**config.mk**
```make
export PLATFORM = ihp-sg13g2
export DESIGN_NAME = fb_conditioner
export DESIGN_NICKNAME = d
export VERILOG_FILES = /design/src/rtl/fb_conditioner.sv
export SDC_FILE = /design/constraint.sdc
export NUM_CORES = 1
export LEC_CHECK = 0
export BUFFER_PORTS_ARGS = -buffer_cell sg13g2_buf_2
export CORE_ASPECT_RATIO = 1.75
export CORE_MARGIN = 22
export CORE_UTILIZATION = 50
export DETAILED_ROUTE_END_ITERATION = 10
export GPL_TIMING_DRIVEN = 0
export HOLD_SLACK_MARGIN = 0.15
export MAX_ROUTING_LAYER = Metal4
export PLACE_DENSITY_LB_ADDON = 0.1
export SLEW_MARGIN = 40
export SYNTH_ARGS = -nofsm -noshare
export SYNTH_HDL_FRONTEND = slang
export SYNTH_SLANG_ARGS = --single-unit
```
**constraint.sdc**
```tcl
create_clock -name clk_50 -period 2.03 [get_ports clk_50]
set_input_delay 0.1015 -clock clk_50 [delete_from_list [all_inputs] [get_ports clk_50]]
set_output_delay 0.1015 -clock clk_50 [all_outputs]
set_load 0.01 [all_outputs]
```
**src/rtl/fb_conditioner.sv**
```systemverilog
// Feedback pin conditioner for the clk_50 domain.
// - Synchronizes the raw asynchronous pin and debounces it with a run-length filter.
// - Counts rejected short pulses.
// - Measures the rise-to-rise period.
// - Flags loss of signal after TIMEOUT cycles without a filtered edge.
module fb_conditioner #(
    parameter int unsigned FILT_LEN = 4,
    parameter int unsigned TIMEOUT  = 2000,
    parameter int unsigned PER_W    = 16
) (
    input  logic             clk_50,
    input  logic             rst,
    input  logic             fb_u,
    output logic             fb,
    output logic             fb_rise,
    output logic [PER_W-1:0] period,
    output logic             period_vld,
    output logic             nosig,
    output logic [7:0]       glitch_cnt
);

    localparam int unsigned IdleW = 20;

    localparam logic [3:0]       FiltLenV = 4'(FILT_LEN);
    localparam logic [IdleW-1:0] TmoV     = IdleW'(TIMEOUT);
    localparam logic [PER_W-1:0] PerMax   = '1;

    // Synchronizer
    logic sync1_q, sync2_q;

    // Glitch filter
    logic [3:0] filt_cnt_q, filt_cnt_d;
    logic       fb_q, fb_d;
    logic       toggle;
    logic [7:0] glitch_q, glitch_d;

    // Edge detect and period measurement
    logic             fb_rise_q, fb_rise_d;
    logic [PER_W-1:0] per_ctr_q, per_ctr_d;
    logic [PER_W-1:0] period_q, period_d;
    logic             period_vld_q, period_vld_d;
    logic             armed_q, armed_d;

    // Loss-of-signal detection
    logic [IdleW-1:0] idle_q, idle_d;
    logic             nosig_q, nosig_d;

    // Two-flop synchronizer for the raw pin; sync2_q is the usable sample.
    always_ff @(posedge clk_50 or posedge rst) begin
        if (rst) begin
            sync1_q <= 1'b0;
            sync2_q <= 1'b0;
        end else begin
            sync1_q <= fb_u;
            sync2_q <= sync1_q;
        end
    end

    // Run-length filter: the level flips once the sample disagrees for FILT_LEN cycles.
    // A shorter run that collapses back counts as a glitch.
    always_comb begin
        filt_cnt_d = '0;
        fb_d       = fb_q;
        glitch_d   = glitch_q;
        toggle     = 1'b0;
        if (sync2_q != fb_q) begin
            if (filt_cnt_q + 4'd1 == FiltLenV) begin
                fb_d   = ~fb_q;
                toggle = 1'b1;
            end else begin
                filt_cnt_d = filt_cnt_q + 4'd1;
            end
        end else if (filt_cnt_q != 4'd0 && glitch_q != 8'hff) begin
            glitch_d = glitch_q + 8'd1;
        end
    end

    // Rise pulse coincides with the first high cycle of fb.
    always_comb begin
        fb_rise_d = toggle & ~fb_q;
    end

    // Period counter restarts at 1 in the rise cycle.
    // A measurement is published only when a previous rise armed it and the counter has not saturated.
    always_comb begin
        period_d     = period_q;
        period_vld_d = 1'b0;
        if (fb_rise_q) begin
            per_ctr_d = {{(PER_W-1){1'b0}}, 1'b1};
        end else if (per_ctr_q != PerMax) begin
            per_ctr_d = per_ctr_q + {{(PER_W-1){1'b0}}, 1'b1};
        end else begin
            per_ctr_d = per_ctr_q;
        end
        if (fb_rise_q && armed_q && per_ctr_q != PerMax) begin
            period_d     = per_ctr_q;
            period_vld_d = 1'b1;
        end
    end

    // Every rise arms the next measurement; signal loss disarms so the next rise only re-arms.
    always_comb begin
        if (fb_rise_q) begin
            armed_d = 1'b1;
        end else if (nosig_q) begin
            armed_d = 1'b0;
        end else begin
            armed_d = armed_q;
        end
    end

    // Idle counter restarts on any filtered toggle and saturates at TIMEOUT.
    always_comb begin
        if (toggle) begin
            idle_d = '0;
        end else if (idle_q != TmoV) begin
            idle_d = idle_q + {{(IdleW-1){1'b0}}, 1'b1};
        end else begin
            idle_d = idle_q;
        end
        nosig_d = (idle_d == TmoV);
    end

    // State registers for filter, measurement and idle tracking.
    always_ff @(posedge clk_50 or posedge rst) begin
        if (rst) begin
            filt_cnt_q   <= '0;
            fb_q         <= 1'b0;
            glitch_q     <= '0;
            fb_rise_q    <= 1'b0;
            per_ctr_q    <= '0;
            period_q     <= '0;
            period_vld_q <= 1'b0;
            armed_q      <= 1'b0;
            idle_q       <= '0;
            nosig_q      <= 1'b0;
        end else begin
            filt_cnt_q   <= filt_cnt_d;
            fb_q         <= fb_d;
            glitch_q     <= glitch_d;
            fb_rise_q    <= fb_rise_d;
            per_ctr_q    <= per_ctr_d;
            period_q     <= period_d;
            period_vld_q <= period_vld_d;
            armed_q      <= armed_d;
            idle_q       <= idle_d;
            nosig_q      <= nosig_d;
        end
    end

    // All outputs come straight from flops.
    always_comb begin
        fb         = fb_q;
        fb_rise    = fb_rise_q;
        period     = period_q;
        period_vld = period_vld_q;
        nosig      = nosig_q;
        glitch_cnt = glitch_q;
    end

endmodule

```
# Yosys cells after proc, flatten, opt, wreduce, memory -nomap -nowiden
# Index checks and enable logic that the tools add are counted.
[op_classes]
reduce_logical = 8
muxes = 11
n_addsub = 4
bitwise_logic = 3
eq_ne = 6
[ops]
columns = ["op", "n"]
rows = [
  ["two-way mux 20 bit", 2],
  ["two-way mux 16 bit", 2],
  ["adder 20 x 1 -> 20 bit, second input constant", 1],
  ["== test 20 x 11 -> 1 bit, second input constant", 1],
  ["!= test 20 x 11 -> 1 bit, second input constant", 1],
  ["adder 16 x 1 -> 16 bit, second input constant", 1],
  ["!= test 16 bit, second input constant", 1],
  ["adder 8 x 1 -> 8 bit, second input constant", 1],
  ["two-way mux 4 bit", 2],
  ["!= test 8 bit, second input constant", 1],
  ["two-way mux 1 bit", 5],
  ["adder 4 x 1 -> 4 bit, second input constant", 1],
  ["== test 4 x 3 -> 1 bit, second input constant", 1],
  ["AND reduction 2 bit", 2],
  ["nonzero test 2 bit", 2],
  ["nonzero test 4 bit", 1],
  ["logical AND 1 bit", 3],
  ["inverter 1 bit", 2],
  ["AND 1 bit", 1],
  ["!= test 1 bit", 1],
]
[totals]
register_bits = 71
input_bits = 3
wordCells = 44

# Logic depth before layout (Yosys ltp)
# Gate-level depths: netlist of the first run.
[logic_depth]
depth_word = 6
ltp_mapped = 7
ltp_nobuf = 6

# Worst setup path after synthesis of the first run
# OpenSTA, ideal clock, no wires.
[synth_path]
path_type = "register to register"
from = "register idle_q[3]"
to = "register nosig_q (netlist: nosig)"
period_less_slack_ns = 1.316
t_required_ns = 1.895
arrival_ns = 1.181
setup_slack_ns = 0.714
path_stages_with_launch = 8
cell_sequence = "dfrbpq_1 -> nand4_1 -> buf_4 -> nor4_1 -> mux2_1 -> nor3_1 -> nand3_1 -> nor4_2"
[synth_via]
elab_chain_cells = 4
elab_cells_between_ends = 5
cone_classes = "1 x add/sub; 2 x eq/ne; 2 x mux"
[synth_rtl]
columns = ["item", "line_no", "text"]
rows = [
  ["start: declaration", "45", "logic [IdleW-1:0] idle_q, idle_d;"],
  ["start signal: assignment", "146", "idle_q <= idle_d;"],
  ["adder 20 x 1 -> 20 bit or != test 20 x 11 -> 1 bit (tied branches)", "117, 116", ""],
  ["two-way mux 20 bit *", "116", "end else if (idle_q != TmoV) begin"],
  ["two-way mux 20 bit *", "114", "if (toggle) begin"],
  ["== test 20 x 11 -> 1 bit *", "121", "nosig_d = (idle_d == TmoV);"],
  ["named net nosig_d", "46", "logic nosig_q, nosig_d;"],
  ["end signal: assignment", "147", "nosig_q <= nosig_d;"],
  ["end: declaration", "46", ""],
]
# Mark *: on every way through the listed nets, which the timed path passes. The rest lies on a longest branch.
# A chain may end at the register's enable or synchronous reset.

# Final worst setup path of the first run
[layout_path]
from = "register per_ctr_q[1]"
to = "register period_q[2] (netlist: period[2])"
[layout_via]
elab_chain_cells = 2
[layout_rtl]
columns = ["item", "line_no", "text"]
rows = [
  ["start: declaration", "39", "logic [PER_W-1:0] per_ctr_q, per_ctr_d;"],
  ["start signal: assignment", "142", "per_ctr_q <= per_ctr_d;"],
  ["!= test 16 bit", "95", "if (fb_rise_q && armed_q && per_ctr_q != PerMax) begin"],
  ["logical AND 1 bit", "95", ""],
  ["end signal: assignment", "143", "period_q <= period_d;"],
  ["end: declaration", "40", "logic [PER_W-1:0] period_q, period_d;"],
]
# No other way between the ends.

==> metrics.yaml, run 1 <==
outcome: "complete, but fails checks"
violations: "max-fanout violations"
drt-initial-drc-count: 112
grt-ovfl-total: 0
maxSlewViolCount: 0
skew_ns: 0.00666
timing.hold.ws_ns: 0.192
syn_avg_cell_area_sq_um: 19.7
syn_to_final_growth_pct: 20.7
power_leakage_nw: 323
cts_tree: "done"
grt_max_degree: 17
post-route-period-util_pct: 79.7
cts_setup_buffers: 0
cts_max_level: 4
antenna_found_initial: 0
hold_path_class: "reg -> reg"
worstSetupPathType: "reg -> reg"
wirelength_um: 9140
final_common_cell: "dfrbpq_1"
die_y_um: 186
io_buffer_count: 30
drv_fanout: 1
grt_pass1_wl_um: 14800
via_per_inst: 6.03
dieArea_sq_mm: 0.0234
syn_nets: 298
cts-root-buf: "buf_8"
io_pins: 31
slew_headroom_pct: 88.4
rsz0062_at_grt: "no"
setup_viol: 0
numCtsBuffers: 17
drive_gt1_share_pct: 14.9
clk_pin_slew_ns: 0.03
cp.arrival_ns: 1.78
p_total_mw: 4.70
dp_hpwl_um: 6780
cp.required_ns: 2.20
cts.sinks: 71
drt.antenna.violating_nets: 0
final_cell_mix: "dfrbpq_1, nor2_1, buf_2, inv_1, nand3_1"
power.density_mw_per_mm2: 671
final.setup.tns_ns: 0
die_w_um: 125
grt_pass1_vias: 2270
start_kind: "register"
num_vias: 2219
place.gp.congestion: 0.597
fp-row-count: 37
syn_inst: 295
hold_violations: 0
ys_warn_count: 1
start_util_pct: 51.1
cp_max_fo: 8
clock_path_buffers: 2
synth_area_sq_mm: 0.00580
ys_seq_elements: 71
wl_per_cell_um: 24.8
worst_pin_slew_ns: 0.291
drt_pass1_iterations: 4
nets: 364
core-area_sq_mm: 0.0113
period_needed_ns: 1.62
ys_seq_area_share_pct: 60.0
end_kind: "register"
drc: 0
worst_slack_ns: 0.412
antenna_cells: 0
track_usage_pct: 8.16
place_ws_ns: 0.423
peakVddDrop_mv: 3.34
fmax_ghz: 0.618
cts.repair.resized: 0
insertion_delay_ns: 0.29
synth.distinct_cells: 26
cap_violations: 0
cts_hold_buf: 1
tap-cell-count: 0
## final timing paths
kind                           endpoint  slack, ns  depth (start not counted)    startpoint
setup / recovery              period[2]       0.41                          6  per_ctr_q[1]
hold / removal                  sync2_q       0.19                          0       sync1_q
setup reg to reg              period[2]       0.41                          6  per_ctr_q[1]
hold reg to reg                 sync2_q       0.19                          0       sync1_q
max in group asynchronous  per_ctr_q[5]       1.20                          5           rst
min in group asynchronous     period[7]       0.27                          3           rst
## synth_stat cells, drive strengths merged
| library cell | instances | share of area [%] |
|---|---|---|
| and2 | 5 | 0.78 |
| nor2b | 2 | 0.31 |
| nor2 | 53 | 6.7 |
| and4 | 3 | 0.75 |
| dfrbpq | 71 | 60 |
| nand3 | 21 | 3.3 |
| xnor2 | 19 | 4.8 |
| nor3 | 9 | 1.7 |
| xor2 | 16 | 4.0 |
| inv | 15 | 1.4 |
| or2 | 1 | 0.16 |
| and3 | 3 | 0.66 |
| buf | 5 | 0.88 |
| mux2 | 16 | 5.0 |
| a21oi | 9 | 1.4 |
| nand2b | 1 | 0.16 |
| o21ai | 9 | 1.4 |
| or3 | 1 | 0.22 |
| nor4 | 8 | 2.1 |
| a21o | 2 | 0.44 |
| nand4 | 12 | 2.3 |
| nand2 | 14 | 1.8 |
## layout make-up
type                    count  area, sq um
multi-input cells         204         2190
flip-flops and latches     71         3480
clock buffers              17          749
clock inverters             9         49.0
repair buffers             47          405
fillers                   536         4340
inverters                  15         81.6
plain buffers               5         50.8
## critical path, cell delays in order (launching register included)
cell      delay [ns]
dfrbpq_1        0.24
nand4_1         0.25
nor4_2          0.33
nor2_2          0.20
buf_4           0.12
buf_1           0.17
mux2_1          0.18
## per-stage QoR
step,cells,cell area (sq um),util (%)
2_1_floorplan,295,5800,-
3_3_place_gp,325,6070,53.5
3_5_place_dp,341,6190,54.5
4_1_cts,368,7000,61.7
5_1_grt,368,7000,61.7
6_report,368,7000,61.7
## report_power, final
group,internal (mW),switching [mW],total (mW)
Sequential,2.31,0.190,2.50
Clock,1.19,0.476,1.67
Combinational,0.271,0.265,0.536
Total,3.77,0.931,4.70
## registers in the layout, summed over array words and instances (netlist names)
| signal | flops |
|---|---|
| fb | 1 |
| period_vld | 1 |
| period | 16 |
| armed_q | 1 |
| glitch_cnt | 8 |
| sync1_q | 1 |
| fb_rise | 1 |
| sync2_q | 1 |
| idle_q | 20 |
| per_ctr_q | 16 |
| nosig | 1 |
| filt_cnt_q | 4 |
## metal layers
layer	routed length (um)	global-route usage, %	vias to the layer above	share of wire, %
Metal1	-	-	1207	-
Metal2	5770	17.3	982	63
Metal3	3240	7.43	30	36
Metal4	123	0	0	1.3
Metal5	0	-	-	0
## cells by family (layout without fill, tap and decap cells)
logic type                Yosys count  count (layout)  share of synthesized area (%)
muxes                              16              16                           5.00
and+or+nand+nor                   133             133                           20.7
DFF                                71              71                           60.0
xor gates and xnor gates           35              35                           8.76
AOI/OAI and AO/OA                  20              20                           3.25
buffers and inverters              20              93                           2.28
(Power assumes the default switching activity.)
==> run 2, diff against run 1 <==
- ABC_AREA: unset -> 1
- clock period: 2.03 -> 1.34 ns (I/O delays scaled with it)
==> metrics.yaml, run 2 <==
outcome: "complete, but fails checks"
violations: "max-fanout violations, negative setup slack"
cts.sinks: 71  # unchanged
dieArea_sq_mm: 0.0232  # -0.69%
hold_violations: 0  # unchanged
muxShareOfSynthArea_pct: 1.58  # -3.4 points
cts-root-buf: "buf_8"
drv_fanout: 1  # unchanged
wl_metal2_um: 7490  # +30%
place.gp.congestion: 0.599  # +0.39%
synth_comb_area_leader: "simple AND/OR/NAND/NOR gates"
drt.antenna.violating_nets: 0  # unchanged
fmax_ghz: 0.547  # -11%
numCtsBuffers: 17  # unchanged
multi_input_area_sq_mm: 0.00228  # +4.1%
maxSlewViolCount: 0  # unchanged
syn_to_final_growth_pct: 47.4
cp.required_ns: 1.52  # -0.68 ns
syn_nets: 343  # +15%
wirelength_um: 12000  # +31%
wl_metal3_um: 3810  # +18%
drt_pass1_iterations: 4  # unchanged
grt-ovfl-total: 0  # unchanged
die_w_um: 125  # -0.31%
synth.largest_area_cell: "dfrbpq_1"
fp-row-count: 37  # unchanged
synth_top_area_share_pct: 60.5  # +0.59 points
clk_pin_slew_ns: 0.03  # about the same
ys_warn_count: 1  # unchanged
synth_compound_area_share_pct: 7.33  # +4.1 points
worstReg2RegStart: "idle_q[3]"
post-route-period-util_pct: 136  # +57 points
regArea_sq_mm: 0.00349  # +0.42%
slew_headroom_pct: 90.7  # +2.3 points
crit_start: "idle_q[3]"
dp_hpwl_um: 7440  # +9.8%
dpl.cell_count: 389  # +14%
holdCritStartpoint: "sync1_q"
worstSetupPathType: "reg -> reg"
fin_cells: 517  # +40%
synthSimpleGateAreaFrac_pct: 22.7  # +1.9 points
ys_seq_area_share_pct: 60.5  # +0.59 points
largest_reg_flops: 20  # unchanged
num_vias: 2872  # +29%
period_needed_ns: 1.83  # +0.209 ns
antenna_cells: 0  # unchanged
yosys-top-cells-area: "dfrbpq_1, nor2_1, inv_1, a21oi_1, nand2_1"
skew_ns: 0.0113  # +0.00463 ns
synthXorXnorAreaFrac_pct: 2.27  # -6.5 points
rsz0062_at_grt: "yes"
final_cell_mix: "buf_1, dfrbpq_1, inv_1, buf_2, nor2_2"
ys_seq_elements: 71  # unchanged
drt-initial-drc-count: 176  # +57%
top_register: "idle_q"
nets: 508  # +40%
worstHoldPathCells: 0  # unchanged
wl_metal4_um: 695  # +470%
ff2ff_path_depth: 18  # +12
synth_area_sq_mm: 0.00574  # -0.97%
wl_per_cell_um: 23.2  # -6.5%
tap-cell-count: 0  # unchanged
start_util_pct: 50.9  # -0.19 points
final_common_cell: "buf_1"
fillCellCount: 478  # -11%
cp.arrival_ns: 2.01  # +0.23 ns
insertion_delay_ns: 0.29  # about the same
cts_max_level: 4  # unchanged
timing.hold.ws_ns: 0.195  # +0.00362 ns
start_kind: "register"
peakVddDrop_mv: 6.79  # +100%
grt_pass1_wl_um: 17500  # +19%
power.density_mw_per_mm2: 969  # +44%
core-area_sq_mm: 0.0113  # -0.59%
io_buffer_count: 30  # unchanged
die_y_um: 186  # -0.37%
worst_slack_ns: -0.487  # -0.899 ns
hold_path_class: "reg -> reg"
cts_tree: "done"
grt_pass1_vias: 2675  # +18%
syn_inst: 340  # +15%
synthTopCellsByCount: "dfrbpq_1, nor2_1, inv_1"
via_per_inst: 5.56  # -7.9%
end_kind: "register"
ys.flop_type: "dfrbpq_1"
synth.distinct_cells: 25  # -3.8%
yosysMostFrequentCell: "dfrbpq_1"
track_usage_pct: 9.77  # +1.6 points
cap_violations: 0  # unchanged
post-route-util_pct: 75.1  # +13 points
power_leakage_nw: 250  # -23%
cp_max_fo: 3  # -5
io_pins: 31  # unchanged
drive_gt1_share_pct: 32.3  # +17 points
antenna_found_initial: 0  # unchanged
setup_viol: 40  # +40
clock_path_buffers: 2  # unchanged
grt_max_degree: 17  # unchanged
final.setup.tns_ns: -7.24  # -7.24 ns
drc: 0  # unchanged
syn_avg_cell_area_sq_um: 16.9  # -14%
worst_pin_slew_ns: 0.233  # -0.0577 ns
[run 2: cell count changes in the layout (fill, tap and decap cells not counted), moves of 10 or more]
cell	delta
nor3_2	+12
buf_1	+85
nor2_1	-25
nor2_2	+30
inv_2	+10
xnor2_1	-14
a21oi_2	+16
nand2_2	+18
inv_1	+26
mux2_1	-11
xor2_1	-12
[run 2: final cells by class]
type	count	share of cell area, %
buffer	5	1.54
multi-input combinational	213	26.9
sequential	71	41.2
timing repair buffer	146	16.9
clock inverter	9	0.579
clock buffer	22	9.28
inverter	51	3.49
[run 2: report_power, final]
part,switching [mW],internal (mW),total (mW)
combinational,0.881,0.809,1.69
clock,0.740,1.85,2.59
sequential,0.260,3.67,3.93
[run 2: stage by stage]
| step | total power [mW] | area (sq um) | setup WS (ns) |
|---|---|---|---|
| 4_1_cts | 7.95 | 8000 | -0.364 |
| 3_5_place_dp | 5.11 | 6350 | -0.900 |
| 3_3_place_gp | 5.04 | 6210 | -0.597 |
| 2_1_floorplan | 4.64 | 5940 | -0.238 |
| 5_1_grt | 8.56 | 8470 | -0.589 |
| 6_report | 8.21 | 8470 | -0.487 |
[run 2: path summary, 6_finish.rpt]
kind	slack [ns]	to
max in group asynchronous	0.29	filt_cnt_q[0]
setup / recovery	-0.49	idle_q[6]
hold reg to reg	0.20	sync2_q
min in group asynchronous	0.51	filt_cnt_q[3]
hold / removal	0.20	sync2_q
setup reg to reg	-0.49	idle_q[6]
[run 2: kinds of logic after synthesis]
family,Yosys count
compound gates,45
simple gates,154
flops,71
xor+xnor,9
buf+inv,56
mux,5
[run 2: routing by layer]
metal	vias up	track usage, %	part of all wire (%)
Metal5	-	-	0
Metal4	0	0.145	5.8
Metal3	94	7.88	32
Metal2	1273	22.0	62
Metal1	1505	-	-
[run 2: worst max-delay path: stages, from the launching register on]
cell	delay, ns
dfrbpq_1	0.21
inv_2	0.05
nor3_2	0.12
nand4_1	0.20
buf_1	0.13
buf_1	0.09
nand3_1	0.08
buf_1	0.09
buf_1	0.07
buf_1	0.06
buf_1	0.07
buf_1	0.08
buf_1	0.09
buf_1	0.07
buf_1	0.07
buf_1	0.08
buf_1	0.08
buf_1	0.07
inv_1	0.03
[run 2: timing repair]
action                                 CTS  global route
hold buffers                             2             0
setup buffers                           55            53
endpoints found under the hold margin    4             0
resized for setup                       60            33
setup endpoints to repair               46            45
pin swaps                               32            33
==> run 3, diff against run 2 <==
==> constraint.sdc (replaced) <==
create_clock -name clk_50 -period 1.34 [get_ports clk_50]
set_input_delay 0.067 -clock clk_50 [delete_from_list [all_inputs] [get_ports clk_50]]
set_output_delay 0.067 -clock clk_50 [all_outputs]
set_load 0.1 [all_outputs]
==> metrics.yaml, run 3 (synthesis results as in run 2) <==
fmax_ghz: 0.580  # +6.0%
wirelength_um: 11600  # -3.2%
cts-root-buf: "buf_8"
rsz0062_at_grt: "yes"
clk_pin_slew_ns: 0.03  # about the same
worst_slack_ns: -0.384  # +0.104 ns
sw_frac_of_total_pct: 30.4  # +7.5 points
insertion_delay_ns: 0.29  # about the same
drive_gt1_share_pct: 33.9  # +1.6 points
r2r_slack_ns: -0.38  # +0.10 ns
cts_tree: "done"
setup_viol: 39  # -2.5%
final.setup.tns_ns: -7.79  # -0.543 ns
cp.arrival_ns: 1.90  # -0.11 ns
wl_per_cell_um: 22.6  # -2.5%
grt_max_degree: 17  # unchanged
start_util_pct: 50.9  # unchanged
antenna_cells: 0  # unchanged
top_register: "idle_q"
tap-cell-count: 0  # unchanged
drt-initial-drc-count: 169  # -4.0%
cts.sinks: 71  # unchanged
outcome: "complete, but fails checks"
switchingPower_mw: 2.76  # +47%
post-route-period-util_pct: 129  # -7.7 points
cp.required_ns: 1.52  # about the same
clock_path_buffers: 2  # unchanged
io_buffer_count: 30  # unchanged
core-area_sq_mm: 0.0113  # unchanged
post-route-util_pct: 74.1  # -0.95 points
cp_max_fo: 4  # +1
die_w_um: 125  # unchanged
drc: 0  # unchanged
place.gp.congestion: 0.595  # -0.62%
via_per_inst: 5.61  # +0.99%
start_kind: "register"
hold_path_class: "reg -> reg"
fin_cells: 513  # -0.77%
hold_violations: 0  # unchanged
track_usage_pct: 10.2  # +0.43 points
skew_ns: 0.00604  # -0.00525 ns
cap_violations: 0  # unchanged
num_vias: 2878  # +0.21%
slew_headroom_pct: 90.5  # -0.18 points
dpl.cell_count: 389  # unchanged
power_leakage_nw: 258  # +3.2%
dieArea_sq_mm: 0.0232  # unchanged
maxSlewViolCount: 0  # unchanged
syn_to_final_growth_pct: 45.5
worst_pin_slew_ns: 0.238  # +0.00453 ns
end_kind: "register"
period_needed_ns: 1.72  # -0.104 ns
drt_pass1_iterations: 4  # unchanged
cts_max_level: 4  # unchanged
nets: 503  # -0.98%
place_ws_ns: -0.874  # +0.0257 ns
io_pins: 31  # unchanged
drt.antenna.violating_nets: 0  # unchanged
worstSetupPathType: "reg -> reg"
peakVddDrop_mv: 20.9  # +210%
pwr-share-comb_pct: 27.9  # +7.3 points
fp-row-count: 37  # unchanged
power.density_mw_per_mm2: 1090  # +12%
grt_pass1_wl_um: 18400  # +5.3%
grt_pass1_vias: 2850  # +6.5%
pwr-share-clk_pct: 28.7  # -2.8 points
numCtsBuffers: 17  # unchanged
violations: "max-fanout violations, negative setup slack"
power.internal_mw: 6.33  # about the same
seqPwrFrac_pct: 43.4  # -4.5 points
dp_hpwl_um: 7140  # -4.1%
grt-ovfl-total: 0  # unchanged
final_common_cell: "buf_1"
largest_reg_flops: 20  # unchanged
drv_fanout: 1  # unchanged
antenna_found_initial: 0  # unchanged
die_y_um: 186  # unchanged
final_cell_mix: "buf_1, dfrbpq_1, inv_1, buf_2, nor2_2"
-- run 3: critical path, cell delays in order, from the launching register on --
cell,delay [ns]
dfrbpq_2,0.20
nand3_1,0.14
nor3_2,0.14
nand4_1,0.11
buf_2,0.13
buf_1,0.09
nor2b_2,0.09
nor3_2,0.07
buf_1,0.07
buf_1,0.07
buf_1,0.06
buf_1,0.07
buf_1,0.07
buf_1,0.06
buf_1,0.06
buf_1,0.06
buf_1,0.06
buf_1,0.06
-- run 3: layer usage --
layer / routed length (um) / GRT usage (%)
Metal5: 0 / -
Metal4: 729 / 0.705
Metal3: 3740 / 8.37
Metal2: 7150 / 22.2
-- run 3: cell type report --
cell class,count,area [sq um]
fill,467,2920
multi-input combinational,213,2230
sequential,71,3500
inverter,51,316
buffer,4,107
clock buffer,23,793
timing repair buffer,142,1360
clock inverter,9,49.0
-- run 3: worst paths after layout --
| check | startpoint | to | cells past startpoint |
|---|---|---|---|
| min in group asynchronous | rst | period[7] | 4 |
| max | idle_q[0] | idle_q[8] | 17 |
| max in group asynchronous | rst | idle_q[1] | 5 |
| min | sync1_q | sync2_q | 0 |
| max reg2reg | idle_q[0] | idle_q[8] | 17 |
| min reg2reg | sync1_q | sync2_q | 0 |
-- run 3: timing repair --
item | in CTS | in global routing
pin swaps | 28 | 19
gates resized for setup | 49 | 39
setup buffers | 76 | 29
endpoints found under the setup margin | 43 | 43
hold buffers | 1 | 0
hold endpoints to repair | 1 | 0
-- run 3: metrics by stage --
stage / hold slack (ns) / cell area (sq um) / total power [mW]
detailed placement: 0.160 / 6380 / 6.07
global placement: 0.158 / 6240 / 6.02
floorplan: 0.0992 / 5970 / 5.62
global route: 0.203 / 8360 / 9.44
CTS: 0.195 / 8110 / 9.02
finish: 0.193 / 8360 / 9.09
-- run 3: power by group through the flow --
stage               combinational (mW)  sequential, mW  clock (mW)
floorplan                        0.702            4.92           0
global placement                  2.07            3.95           0
detailed placement                2.11            3.96           0
CTS                               2.46            3.93        2.63
global route                      2.71            3.99        2.74
finish                            2.54            3.94        2.61
